==> src/rtl/rgb565_src_arbiter.sv <==
// ---------------------------------------------------------------------------
// rgb565_src_arbiter
//
// Purpose
//   Two pixel sources (S0 = camera, S1 = overlay/GUI) share one
//   RGB888 -> RGB565 truncating converter. Arbitration is round-robin per
//   burst. A grant lasts until the granted source presents a beat with last=1,
//   or until BURST_MAX beats have been accepted. The converted pixel leaves
//   through a single registered valid/ready stage, tagged with its source id.
//
// Ports
//   i_clk, i_rst            clock, synchronous active-high reset
//   i_s0_valid/o_s0_ready   S0 handshake
//   i_s0_r/g/b, i_s0_last   S0 pixel (8 bits per channel) and end of burst
//   i_s1_*, o_s1_ready      same set for S1
//   o_valid/i_ready         output handshake
//   o_rgb565                {r[7:3], g[7:2], b[7:3]}
//   o_last                  last flag of the accepted source beat
//   o_src                   0 = S0, 1 = S1
//   o_busy                  high while a grant is held
//   o_dbg_state             arbiter state (0 idle, 1 grant S0, 2 grant S1)
//
// Handshake rule (both sides): a beat transfers on a rising edge where
// valid and ready are both high; a source holding valid without ready keeps
// its data stable; ready never depends combinationally on the same side's valid.
// ---------------------------------------------------------------------------
module rgb565_src_arbiter #(
    parameter int BURST_MAX = 64
) (
    input  logic        i_clk,
    input  logic        i_rst,
    input  logic        i_s0_valid,
    output logic        o_s0_ready,
    input  logic [7:0]  i_s0_r,
    input  logic [7:0]  i_s0_g,
    input  logic [7:0]  i_s0_b,
    input  logic        i_s0_last,
    input  logic        i_s1_valid,
    output logic        o_s1_ready,
    input  logic [7:0]  i_s1_r,
    input  logic [7:0]  i_s1_g,
    input  logic [7:0]  i_s1_b,
    input  logic        i_s1_last,
    output logic        o_valid,
    input  logic        i_ready,
    output logic [15:0] o_rgb565,
    output logic        o_last,
    output logic        o_src,
    output logic        o_busy,
    output logic [1:0]  o_dbg_state
);

    localparam int CW = $clog2(BURST_MAX + 1);
    // Count value at which the next accepted beat is the BURST_MAX-th one.
    localparam logic [CW-1:0] CNT_LAST = CW'(BURST_MAX - 1);

    typedef enum logic [1:0] {
        S_IDLE   = 2'd0,
        S_GRANT0 = 2'd1,
        S_GRANT1 = 2'd2
    } state_t;

    state_t          r_state;
    logic [CW-1:0]   r_count;
    logic            r_last_served;
    logic            r_valid;
    logic [15:0]     r_rgb565;
    logic            r_last;
    logic            r_src;

    logic            w_out_free;
    logic            w_s0_ready;
    logic            w_s1_ready;
    logic            w_accept;
    logic [7:0]      w_r;
    logic [7:0]      w_g;
    logic [7:0]      w_b;
    logic            w_sel_last;
    logic            w_burst_end;

    // Output stage can take a new beat when empty or draining this cycle.
    assign w_out_free  = !r_valid || i_ready;
    assign w_s0_ready  = (r_state == S_GRANT0) && w_out_free;
    assign w_s1_ready  = (r_state == S_GRANT1) && w_out_free;
    assign w_accept    = (w_s0_ready && i_s0_valid) || (w_s1_ready && i_s1_valid);

    assign w_r         = (r_state == S_GRANT1) ? i_s1_r : i_s0_r;
    assign w_g         = (r_state == S_GRANT1) ? i_s1_g : i_s0_g;
    assign w_b         = (r_state == S_GRANT1) ? i_s1_b : i_s0_b;
    assign w_sel_last  = (r_state == S_GRANT1) ? i_s1_last : i_s0_last;
    assign w_burst_end = w_sel_last || (r_count == CNT_LAST);

    always_ff @(posedge i_clk) begin
        if (i_rst) begin
            r_state       <= S_IDLE;
            r_count       <= '0;
            r_last_served <= 1'b1;
            r_valid       <= 1'b0;
            r_rgb565      <= 16'h0000;
            r_last        <= 1'b0;
            r_src         <= 1'b0;
        end else begin
            // Output register: capture on accept, otherwise drain on ready.
            if (w_accept) begin
                r_valid  <= 1'b1;
                r_rgb565 <= {w_r[7:3], w_g[7:2], w_b[7:3]};
                r_last   <= w_sel_last;
                r_src    <= (r_state == S_GRANT1);
            end else if (i_ready) begin
                r_valid  <= 1'b0;
            end

            unique case (r_state)
                S_IDLE: begin
                    r_count <= '0;
                    // Tie goes to the source that was not served last.
                    if (i_s0_valid && (!i_s1_valid || r_last_served)) begin
                        r_state <= S_GRANT0;
                    end else if (i_s1_valid) begin
                        r_state <= S_GRANT1;
                    end
                end
                S_GRANT0, S_GRANT1: begin
                    if (w_accept) begin
                        if (w_burst_end) begin
                            r_state       <= S_IDLE;
                            r_count       <= '0;
                            r_last_served <= (r_state == S_GRANT1);
                        end else begin
                            r_count <= r_count + CW'(1);
                        end
                    end
                end
                default: begin
                    r_state <= S_IDLE;
                    r_count <= '0;
                end
            endcase
        end
    end

    assign o_s0_ready  = w_s0_ready;
    assign o_s1_ready  = w_s1_ready;
    assign o_valid     = r_valid;
    assign o_rgb565    = r_rgb565;
    assign o_last      = r_last;
    assign o_src       = r_src;
    assign o_busy      = (r_state != S_IDLE);
    assign o_dbg_state = r_state;

endmodule

==> config.mk <==
export PLATFORM = asap7
export DESIGN_NAME = rgb565_src_arbiter
export DESIGN_NICKNAME = d
export VERILOG_FILES = /design/src/rtl/rgb565_src_arbiter.sv
export SDC_FILE = /design/constraint.sdc
export NUM_CORES = 1
export LEC_CHECK = 0
export BUFFER_PORTS_ARGS = -buffer_cell BUFx4_ASAP7_75t_R
export CAP_MARGIN = 20
export CORE_AREA = 2 2 8.9 11.9
export CORNER = BC
export CTS_BUF_LIST = BUFx8_ASAP7_75t_R
export DETAILED_ROUTE_END_ITERATION = 12
export DIE_AREA = 0 0 10.9 13.9
export MAX_ROUTING_LAYER = M5
export SYNTH_ARGS = -nofsm -noshare
export SYNTH_HDL_FRONTEND = slang
export SYNTH_SLANG_ARGS = --single-unit
==> constraint.sdc <==
# times in ps, capacitances in fF
create_clock -name i_clk -period 218 [get_ports i_clk]
set_input_delay 10.9 -clock i_clk [delete_from_list [all_inputs] [get_ports i_clk]]
set_output_delay 10.9 -clock i_clk [all_outputs]
set_load 1 [all_outputs]
=== Yosys cells after proc, flatten, opt, wreduce, memory -nomap -nowiden ===
Cells that the tools add are included.

* Add/subtract/negate cells: 1
* Equal/unequal tests: 6
* Multiplexer cells: 12
* Bitwise logic cells: 1
* Reductions and logical operators: 18

{| class="wikitable"
|+ Operator list
! kind !! number
|-
| 8-bit two-way mux || 3
|-
| 2-bit two-way mux || 4
|-
| 7-bit by 1-bit adder with 7-bit output, second input constant || 1
|-
| 7-bit by 6-bit equality test with 1-bit output, second input constant || 1
|-
| 7-bit two-way mux || 1
|-
| 3-bit AND reduction || 2
|-
| 1-bit logical AND || 5
|-
| 1-bit logical OR || 4
|-
| 2-bit != test, second input constant || 2
|-
| 2-bit one-hot mux with 2 select lines || 1
|-
| 2-bit nonzero test || 2
|-
| 2-bit OR reduction || 2
|-
| 1-bit two-way mux || 3
|-
| 3-bit != test, second input constant || 1
|-
| 2-bit by 1-bit equality test with 1-bit output, second input constant || 1
|-
| 2-bit equality test, second input constant || 1
|-
| 1-bit zero test || 2
|-
| 2-bit zero test || 1
|-
| 1-bit NOT || 1
|}

* Register bits: 29
* Input bits: 55

=== Depth between registers and ports, before layout ===
Gate-level depths: netlist of the first run.

* Depth in word-level cells: 7
* Gate-level depth with buffers: 7
* Depth with buffers taken out: 5

=== Least setup slack after synthesis of the first run ===
Ideal clock, no wire load.

* Kind: reg-to-reg
* Start point: register r_state[1], in the netlist o_dbg_state[1]
* End point: register r_count[1]
* Setup time: 10.1 ps
* Arrival time: 186.4 ps
* Data required time: 207.9 ps
* Slack: 21.5 ps
* Cell stages (with the launch flop): 7
* Path buffers: 1
* Clock period less this slack: 196.5 ps
* Path through: DFFHQNx1 > INVx2 > BUFx3 > AND3x1 > AOI221x1 > OA21x2 > OA211x2

* Longest elaborated chain between the ends: 4
* Elaborated cells between the ends (all ways): 13
* Classes of those cells: eq/ne: 2; mux: 2; bitwise: 1; reduce/logical: 8

{| class="wikitable"
|+ Ends and longest elaborated chain
! element !! line !! text
|-
| from (decl) || 63 || <nowiki>state_t r_state;</nowiki>
|-
| from (signal assigned) || 95 || <nowiki>r_state <= S_IDLE;</nowiki>
|-
| from (signal assigned) || 118 || <nowiki>r_state <= S_GRANT0;</nowiki>
|-
| from (signal assigned) || 120 || <nowiki>r_state <= S_GRANT1;</nowiki>
|-
| 2-bit equality test / 2-bit by 1-bit equality test with 1-bit output (equally long branches) || n/a ||
|-
| 1-bit two-way mux, or another cell as far along || 90 || <nowiki>assign w_sel_last = (r_state == S_GRANT1) ? i_s1_last : i_s0_last;</nowiki>
|-
| 1-bit logical OR, or another cell as far along || 91 || <nowiki>assign w_burst_end = w_sel_last || (r_count == CNT_LAST);</nowiki>
|-
| 7-bit two-way mux, or another cell as far along || 125 || <nowiki>if (w_burst_end) begin</nowiki>
|-
| to (signal assigned) || 130 || <nowiki>r_count <= r_count + CW'(1);</nowiki>
|-
| to (decl) || 64 || <nowiki>logic [CW-1:0] r_count;</nowiki>
|}

Parallel ways exist; a longest one is shown, timed or not.
A chain may end at the register's enable or synchronous reset.

=== Final worst setup path of the first run ===
* Start point: register r_state[0], in the netlist o_dbg_state[0]
* End point: register r_count[5]

The elaborated chain is that of the path after synthesis.

==> summary.md, run 1 <==
| Metric | Value |
|---|---|
| RSZ-0062 raised after global routing | false |
| Placed cell count | 319 |
| Area leader, netlist | DFFHQNx1 |
| Number of global-route vias before repair | 1838 |
| Status | finished, final reports clean |
| CTS root buf | BUFx8 |
| Power density over the cells | 18770 mW/mm^2 |
| Total I/O pin count | 79 |
| Number of warnings issued by yosys | 1 |
| Synthesized netlist net count | 242 |
| Endpoint type of the worst setup path | flip-flop |
| Number of cells on the worst reg-to-reg path | 6 |
| Average size of a mapped cell | 0.1212 sq um |
| Worst hold path stage count | 3 |
| Synth Cell Area | 22.66 sq um |
| Total detailed-routing wirelength | 569 um |
| Initial DRT Pass Iterations | 2 |
| Post-CTS Setup Inserts | 0 |
| Maximum fanout count along the critical path | 11 |
| Cell row count | 36 |
| Setup TNS after final layout | 0 ps |
| Maximum clock path buffer count | 2 |
| LEAKAGE | 21.30 nW |
| Final cell count without fillers | 327 |
| Initial drt markers | 45 |
| HP Start | i_s0_valid |
| Logic gate share of total power | 28.8% |
| Count of mapped cells out of synthesis | 187 |
| Clock network latency to the later pin of the worst-skew pair | 35 ps |
| Fill cell total of the finished layout | 380 |
| Sequential area share after synthesis | 37.32% |
| Class of the most critical hold timing path | in -> reg |
| Die Width | 10.90 um |
| Via/cell ratio | 5.581 |
| Core region area | 66.13 sq um |
| Endpoints failing setup | 0 |
| Clock period minus worst slack | 186.8 ps |
| Measured slew at the worst slew-check pin | 79.03 ps |
| Switching part of the total power | 24.33% |
| Synthesized flop and latch total | 29 |
| Remaining global-route overflow | 0 |
| Die ar. | 151.5 sq um |
| Highest-count cells in the layout ignoring fill and taps | 62 x BUFx4, 29 x DFFHQNx1, 28 x INVx1 |
| First-pass GRT wire length | 888 um |
| Number of I/O port buffers | 62 |
| Number of hold violations in the final report | 0 |
| Y dimension of the die | 13.90 um |
| Htree depth | 2 |
| Number of CTS-inserted buffers | 5 |
| Number of violations of the max-capacitance limit | 0 |
| Register clock-pin slew on the reported worst setup and hold paths | 10 ps |
| Max VDD drop | 0.003437 V |
| Final worst path period share | 85.70% |
| Max-slew violation total from the final report | 0 |
| Share of the synthesized area in the top cell type | 37.32% |
| Highest clock rate | 5353 MHz |
| DRC Markers | 0 |
| Final ANT Viol Nets | 0 |
| Category of the critical setup timing path | reg -> reg |
| Total number of vias | 1825 |
| Hpwl dp | 464.5 um |
| Clock net sink count | 29 |
| CP Launch Type | flip-flop |
| Initial core utilization | 34.26% |
| GPL Wtd Cong | 0.5629 |
| Data arrival at the endpoint of the critical path | 218 ps |
| Hold buffer count at CTS | 1 |
| Clock network power share | 32.3% |
| P&R area growth vs syn | 42.15% |
| Destination of the worst hold path | o_src$_SDFFE_PP0P_ |
| Number of distinct library cells after synthesis | 28 |
| Crit Reg-Reg Startpoint | o_dbg_state[0]$_SDFFE_PP0P_ |
| Antenna diode instance count | 0 |
| TritonCTS clock tree | built |
| WL/cell | 1.740 um |
| Clock tree skew after final layout | 1.423 ps |
| Net switching power of the design | 0.0001471 W |
| Worst reg2reg setup slack | 31 ps |
| Slew margin rel. | 75.30% |
| GRT Overall Usage | 5.979% |
| Pin count of the biggest net entering global routing | 22 |
| Layout cell share with drive strength beyond 1 | 54.12% |
| Cell Int Power | 0.0004574 W |
| CP Data Required Time | 249 ps |
| Register share of total power | 38.8% |
| Top cells by area, synth | DFFHQNx1 37%, OA211x2 13%, AND3x1 8.1% |
| Launch point of the worst path | o_dbg_state[0]$_SDFFE_PP0P_ |
| Net count of the finished layout | 310 |
| RR Endpoint | r_count[5]$_SDFFE_PP0P_ |
| Most common cell after layout, fill and taps aside | BUFx4 |
| Post_cts resized | 0 |
-- sequential cells by signal (all words and copies together), names as in the netlist --
name,flops
o_rgb565,16
r_count,7
o_dbg_state,2
o_last,1
o_src,1
o_valid,1
r_last_served,1
-- stage by stage --
step / cell area (sq um) / power, W / utilization, % / hold WS, ps / setup WS (ps)
floorplan: 22.66 / 0.0003454 / - / 12.81 / 21.52
global placement: 31.04 / 0.0004163 / 46.94 / 33.89 / 27.53
detailed placement: 31.04 / 0.0004164 / 46.94 / 33.98 / 26.77
CTS: 32.21 / 0.0006109 / 48.70 / 3.536 / 30.62
global route: 32.21 / 0.0006233 / 48.70 / 4.052 / 26.22
finish: 32.21 / 0.0006045 / 48.70 / 4.313 / 31.17
-- layer usage --
| layer | GRT usage [%] | wire length (um) | up-vias | part of all wire (%) |
|---|---|---|---|---|
| M3 | 8.770 | 253 | 90 | 44 |
| M1 | - | - | 771 | - |
| M4 | 1.639 | 38 | 44 | 6.7 |
| M5 | 3.888 | 71 | 0 | 12 |
| M6 | - | 0 | 0 | 0 |
| M7 | - | 0 | - | 0 |
| M2 | 8.364 | 205 | 920 | 36 |
-- layout make-up --
class                   instances  area [sq um]  share of cell area (%)
multi-input cells             115         11.74                   36.44
flip-flops and latches         29         8.456                   26.26
clock inverters                 1       0.04374                  0.1358
inverters                      29         1.312                   4.074
clock buffers                   6         1.050                   3.259
repair buffers                 75         7.509                   23.31
well taps                      72         2.100                   6.519
-- kinds of logic (layout without fill, tap and decap cells) --
group / Yosys count / in the layout / share of synthesized area (%)
compound gates: 58 / 58 / 28.76
xor+xnor: 1 / 1 / 0.7079
buf+inv: 43 / 111 / 10.88
flops: 29 / 29 / 37.32
simple gates: 56 / 56 / 22.33
-- cell usage after synthesis (all sizes together) --
cell / n
AO21: 18
OR3: 5
NAND2: 5
OR5: 1
INV: 29
OA21: 5
XNOR2: 1
OA211: 25
DFFHQN: 29
OAI21: 3
BUF: 14
AO31: 1
AOI21: 3
AO211: 1
NOR2: 3
OR2: 19
AND2: 1
AO221: 1
NOR3: 1
AND3: 21
AOI221: 1
-- power by group through the flow --
stage	sequential (W)	combinational (W)	clock, W
4_1_cts	0.000235	0.000177	0.000199
2_1_floorplan	0.000240	0.000106	0
6_report	0.000235	0.000174	0.000196
5_1_grt	0.000235	0.000183	0.000204
3_3_place_gp	0.000240	0.000176	0
3_5_place_dp	0.000240	0.000176	0
-- worst max path at each step --
stage,cells after the start,end
2_1_floorplan,6,r_count[1]$_SDFFE_PP0P_
3_5_place_dp,6,o_dbg_state[0]$_SDFFE_PP0P_
5_1_grt,6,r_count[5]$_SDFFE_PP0P_
4_1_cts,6,r_count[5]$_SDFFE_PP0P_
6_report,6,r_count[5]$_SDFFE_PP0P_
3_3_place_gp,6,o_dbg_state[0]$_SDFFE_PP0P_
-- worst max-delay path: stages (launching register included) --
cell,delay (ps)
DFFHQNx1,51
INVx3,12
OR3x1,25
AO21x1,23
BUFx3,23
OR3x4,34
AND3x1,13
Note: power is estimated with default switching activity, not from simulation.
==> inputs of run 2 (changes only) <==
- CORE_AREA: 2 2 8.9 11.9 -> 2 2 8.5 11.3
- DIE_AREA: 0 0 10.9 13.9 -> 0 0 10.5 13.3
- PLACE_DENSITY: default -> 0.68
==> summary.md, run 2 (synthesis results as in run 1) <==
| Metric | Value |
|---|---|
| Highest-count cells in the layout ignoring fill and taps | 62 x BUFx4, 29 x DFFHQNx1, 28 x INVx1 |
| Final ANT Viol Nets | 0 (unchanged) |
| Initial DRT Pass Iterations | 3 (+1) |
| Class of the most critical hold timing path | in -> reg |
| LEAKAGE | 21.14 nW (-0.75%) |
| Worst slack, placed | 14.89 ps (-11.88 ps) |
| Cell Int Power | 0.0004388 W (-4.1%) |
| Fill cell total of the finished layout | 322 (-15%) |
| Remaining global-route overflow | 0 (unchanged) |
| RR Endpoint | r_count[4]$_SDFFE_PP0P_ |
| CTS root buf | BUFx8 |
| Endpoint type of the worst setup path | flip-flop |
| Via/cell ratio | 5.891 (+5.6%) |
| Critical path depth in cells | 5 (-1) |
| Post-route core utilization | 55.74% (+7.0 points) |
| Critical Path, Cell by Cell | OR5x1 > NOR2x1 > AOI221x1 > OA21x2 > OA211x2 |
| Y dimension of the die | 13.30 um (-4.3%) |
| GRT Overall Usage | 6.442% (+0.46 points) |
| CP Launch Type | flip-flop |
| Max VDD drop | 0.004036 V (+17%) |
| Final worst path period share | 91.07% (+5.4 points) |
| Clock tree skew after final layout | 1.493 ps (+0.07054 ps) |
| Count of buffering cells on the critical path with inverters included | 0 (-2) |
| Number of flip-flops under the largest register name | 16 (unchanged) |
| CP Data Required Time | 251 ps (+2 ps) |
| Clock net sink count | 29 (unchanged) |
| Power density over the cells | 18500 mW/mm^2 (-1.4%) |
| Switching part of the total power | 25.70% (+1.4 points) |
| Die ar. | 139.7 sq um (-7.8%) |
| Highest clock rate | 5037 MHz (-5.9%) |
| Total number of vias | 1897 (+3.9%) |
| Hpwl dp | 446 um (-4.0%) |
| GPL Wtd Cong | 0.5489 (-2.5%) |
| Category of the critical setup timing path | reg -> reg |
| Post_cts resized | 0 (unchanged) |
| Slew margin rel. | 75.38% (about the same) |
| Slowest cell delay on critical path | 47 ps (-3 ps) |
| Clock network latency to the later pin of the worst-skew pair | 35 ps (about the same) |
| Multi-input combinational cell area | 11.74 sq um (unchanged) |
| Post-CTS Setup Inserts | 0 (unchanged) |
| First-pass GRT wire length | 880 um (-0.90%) |
| WL/cell | 1.733 um (-0.41%) |
| DRC Markers | 0 (unchanged) |
| Setup ws final | 19.47 ps (-11.70 ps) |
| Number of cells on the worst reg-to-reg path | 5 (-1) |
| P&R area growth vs syn | 40.86% |
| Maximum clock path buffer count | 2 (unchanged) |
| Register clock-pin slew on the reported worst setup and hold paths | 10 ps (about the same) |
| Crit Reg-Reg Startpoint | r_count[2]$_SDFFE_PP0P_ |
| Setup TNS after final layout | 0 ps (unchanged) |
| Initial core utilization | 39.57% (+5.3 points) |
| Number of CTS-inserted buffers | 5 (unchanged) |
| Cell family with the largest share of critical-path delay | compound AO/OA/AOI/OAI gates |
| Data arrival at the endpoint of the critical path | 232 ps (+14 ps) |
| Number of violations of the max-capacitance limit | 0 (unchanged) |
| Net count of the finished layout | 310 (unchanged) |
| Pin count of the biggest net entering global routing | 21 (-4.5%) |
| Hold Slack | 4.644 ps (+0.3313 ps) |
| Hold buffer count at CTS | 1 (unchanged) |
| Net switching power of the design | 0.0001518 W (+3.2%) |
| Die Width | 10.50 um (-3.7%) |
| Critical Path Slowest Stage Cell | OR5x1 |
| Clock network power share | 30.9% (-1.4 points) |
| RSZ-0062 raised after global routing | false |
| Number of I/O port buffers | 62 (unchanged) |
| Initial drt markers | 45 (unchanged) |
| Register share of total power | 39.8% (+1.0 points) |
| Endpoints failing setup | 0 (unchanged) |
| Maximum fanout count along the critical path | 6 (-5) |
| Total power consumption of the routed design | 0.0005906 W (-2.3%) |
| Htree depth | 2 (unchanged) |
| Max-slew violation total from the final report | 0 (unchanged) |
| Antenna diode instance count | 0 (unchanged) |
| Clock period minus worst slack | 198.5 ps (+11.70 ps) |
| Number of hold violations in the final report | 0 (unchanged) |
| Total I/O pin count | 79 (unchanged) |
| Launch point of the worst path | r_count[2]$_SDFFE_PP0P_ |
| Logic gate share of total power | 29.3% (+0.5 points) |
| Total detailed-routing wirelength | 558 um (-1.9%) |
| Most common cell after layout, fill and taps aside | BUFx4 |
| FF/Latch Area | 8.456 sq um (unchanged) |
| Core region area | 57.26 sq um (-13%) |
| TritonCTS clock tree | built |
| Status | finished, final reports clean |
| Number of global-route vias before repair | 1872 (+1.8%) |
| Timing endpoint of the critical path | r_count[4]$_SDFFE_PP0P_ |
| Worst reg2reg setup slack | 19 ps (-12 ps) |
| Layout cell share with drive strength beyond 1 | 54.30% (+0.18 points) |
| Cell row count | 33 (-8.3%) |
| Measured slew at the worst slew-check pin | 78.79 ps (-0.2374 ps) |
[run 2: cell count changes in the layout (fill, tap and decap cells not counted)]
cell,delta
BUFx3,+1
BUFx6f,-1
BUFx8,-1
INVx2,+2
[run 2: how the worst min path moves through the flow]
stage          startpoint                          to  slack, ps  depth (start not counted)
3_3_place_gp        i_rst  r_last_served$_SDFFE_PP1P_         34                          2
3_5_place_dp        i_rst  r_last_served$_SDFFE_PP1P_         34                          2
5_1_grt        i_s0_valid          o_src$_SDFFE_PP0P_          5                          3
6_report       i_s0_valid          o_src$_SDFFE_PP0P_          5                          3
4_1_cts        i_s0_valid          o_src$_SDFFE_PP0P_          4                          3
2_1_floorplan       i_rst  r_last_served$_SDFFE_PP1P_         13                          1
[run 2: power groups by stage]
| stage | sequential, W | clock (W) | combinational, W |
|---|---|---|---|
| 3_5_place_dp | 0.000241 | 0 | 0.000174 |
| 3_3_place_gp | 0.000241 | 0 | 0.000174 |
| 5_1_grt | 0.000235 | 0.000191 | 0.000182 |
| 2_1_floorplan | 0.000240 | 0 | 0.000106 |
| 6_report | 0.000235 | 0.000183 | 0.000173 |
| 4_1_cts | 0.000235 | 0.000186 | 0.000175 |
[run 2: final cells by class]
cell class | count | area share (%)
multi-input cells | 115 | 36.77
well taps | 66 | 6.030
clock buffers | 5 | 2.741
flip-flops and latches | 29 | 26.50
inverters | 29 | 4.111
repair buffers | 75 | 23.34
clock inverters | 3 | 0.5025
[run 2: metal layers]
| layer | global-route usage [%] | part of all wire [%] | wire, um |
|---|---|---|---|
| M2 | 9.351 | 33 | 185 |
| M3 | 8.409 | 42 | 235 |
| M4 | 1.697 | 8.1 | 45 |
| M5 | 5.233 | 16 | 92 |
| M6 | - | 0 | 0 |
| M7 | - | 0 | 0 |
[run 2: stage by stage]
stage | std cells | instance area (sq um)
6_report | 322 | 31.92
5_1_grt | 322 | 31.92
2_1_floorplan | 187 | 22.66
4_1_cts | 322 | 31.92
3_3_place_gp | 313 | 30.81
3_5_place_dp | 313 | 30.81
[run 2: tightest hold or removal path, cell delays in order]
cell	delay, ps
BUFx4	15
AO221x1	19
INVx1	5
==> inputs of run 3 (changes only) <==
- RECOVER_POWER: default -> 50
==> summary.md, run 3 (synthesis results as in run 1) <==
| Metric | Value |
|---|---|
| Highest-count cells in the layout ignoring fill and taps | 62 x BUFx4, 29 x INVx1, 29 x DFFHQNx1 |
| Y dimension of the die | 13.30 um (unchanged) |
| Setup ws final | 19.83 ps (+0.3543 ps) |
| Number of hold violations in the final report | 0 (unchanged) |
| CP Launch Type | flip-flop |
| Max VDD drop | 0.004001 V (-0.85%) |
| Status | finished, final reports clean |
| Total I/O pin count | 79 (unchanged) |
| RSZ-0062 raised after global routing | false |
| Placed cell count | 313 (unchanged) |
| Max-slew violation total from the final report | 0 (unchanged) |
| Initial drt markers | 46 (+2.2%) |
| Data arrival at the endpoint of the critical path | 231 ps (about the same) |
| Measured slew at the worst slew-check pin | 78.75 ps (-0.04041 ps) |
| WL/cell | 1.730 um (-0.18%) |
| CTS root buf | BUFx8 |
| Hpwl dp | 446 um (unchanged) |
| Hold Slack | 4.780 ps (+0.1363 ps) |
| GRT Overall Usage | 6.442% (unchanged) |
| P&R area growth vs syn | 40.61% |
| Clock period minus worst slack | 198.2 ps (-0.3543 ps) |
| GPL Wtd Cong | 0.5489 (unchanged) |
| Most common cell after layout, fill and taps aside | BUFx4 |
| Slew margin rel. | 75.39% (about the same) |
| Clock tree skew after final layout | 1.606 ps (+0.1125 ps) |
| Number of CTS-inserted buffers | 5 (unchanged) |
| Category of the critical setup timing path | reg -> reg |
| Net count of the finished layout | 310 (unchanged) |
| Total number of vias | 1893 (-0.21%) |
| Initial core utilization | 39.57% (unchanged) |
| Layout cell share with drive strength beyond 1 | 53.91% (-0.39 points) |
| Maximum clock path buffer count | 2 (unchanged) |
| Final cell count without fillers | 322 (unchanged) |
| Post-CTS Setup Inserts | 0 (unchanged) |
| Worst slack, placed | 14.89 ps (unchanged) |
| First-pass GRT wire length | 880 um (unchanged) |
| Maximum fanout count along the critical path | 6 (unchanged) |
| LEAKAGE | 21.04 nW (-0.44%) |
| Register clock-pin slew on the reported worst setup and hold paths | 10 ps (about the same) |
| Antenna diode instance count | 0 (unchanged) |
| Initial DRT Pass Iterations | 3 (unchanged) |
| Via/cell ratio | 5.879 (-0.21%) |
| Remaining global-route overflow | 0 (unchanged) |
| Number of violations of the max-capacitance limit | 0 (unchanged) |
| Clock net sink count | 29 (unchanged) |
| Die ar. | 139.7 sq um (unchanged) |
| Final worst path period share | 90.90% (-0.16 points) |
| Number of global-route vias before repair | 1872 (unchanged) |
| Number of I/O port buffers | 62 (unchanged) |
| CP Data Required Time | 251 ps (about the same) |
| TritonCTS clock tree | built |
| Cell row count | 33 (unchanged) |
| Clock network latency to the later pin of the worst-skew pair | 35 ps (about the same) |
| Endpoints failing setup | 0 (unchanged) |
| DRC Markers | 0 (unchanged) |
| Htree depth | 2 (unchanged) |
| Die Width | 10.50 um (unchanged) |
| Core region area | 57.26 sq um (unchanged) |
| Number of flip-flops under the largest register name | 16 (unchanged) |
| Endpoint type of the worst setup path | flip-flop |
| Class of the most critical hold timing path | in -> reg |
| Power density over the cells | 18500 mW/mm^2 (about the same) |
| Pin count of the biggest net entering global routing | 21 (unchanged) |
| Final ANT Viol Nets | 0 (unchanged) |
| Highest clock rate | 5046 MHz (+0.18%) |
| Setup TNS after final layout | 0 ps (unchanged) |
| Total detailed-routing wirelength | 557 um (-0.18%) |
-- run 3: changes by cell type in the layout (fill, tap and decap cells not counted) --
cell,change
INVx1,+1
INVx2,-1
BUFx2,+3
BUFx3,-3
-- run 3: stage by stage --
step | total power (W) | instance area [sq um] | util [%]
3_3_place_gp | 0.0004146 | 30.81 | 53.81
3_5_place_dp | 0.0004149 | 30.81 | 53.81
6_report | 0.0005892 | 31.86 | 55.64
2_1_floorplan | 0.0003454 | 22.66 | -
5_1_grt | 0.0006079 | 31.86 | 55.64
4_1_cts | 0.0005959 | 31.92 | 55.74
-- run 3: worst paths after layout --
check / start / endpoint / slack [ps] / cells after the start
max: r_count[2]$_SDFFE_PP0P_ / r_count[2]$_SDFFE_PP0P_ / 20 / 5
min: i_s0_valid / o_src$_SDFFE_PP0P_ / 5 / 3
max reg2reg: r_count[2]$_SDFFE_PP0P_ / r_count[2]$_SDFFE_PP0P_ / 20 / 5
min reg2reg: o_src$_SDFFE_PP0P_ / o_src$_SDFFE_PP0P_ / 49 / 2
-- run 3: where the power goes --
part | internal, W | switching, W | leakage, nW
Sequential | 0.000228 | 0.00000717 | 4.71
Clock | 0.000107 | 0.0000751 | 0.843
Combinational | 0.000103 | 0.0000691 | 15.5
-- run 3: final cells by class --
class                      instances  area [sq um]
sequential                        29         8.456
clock buffer                       5        0.8748
multi-input combinational        115         11.74
inverter                          29         1.298
clock inverter                     3        0.1604
fill                             322         25.40
tap                               66         1.925
timing repair buffer              75         7.407
-- run 3: critical path, cell delays in order, from the launching register on --
cell      delay, ps
DFFHQNx1         46
OR5x1            47
NOR2x1           12
AOI221x1         29
OA21x2           33
OA211x2          28
-- run 3: layer usage --
metal	routed length [um]	global-route usage, %	share of wire (%)	vias to the layer above
M7	0	-	0	-
M3	235	8.409	42	109
M1	-	-	-	772
M6	0	-	0	0
M4	44	1.697	7.9	51
M5	92	5.233	17	0
M2	185	9.351	33	961
-- run 3: repair_timing --
item | in CTS | in global routing
endpoints found under the hold margin | 2 | 0
resized for setup | 0 | 0
hold buffers | 1 | 0
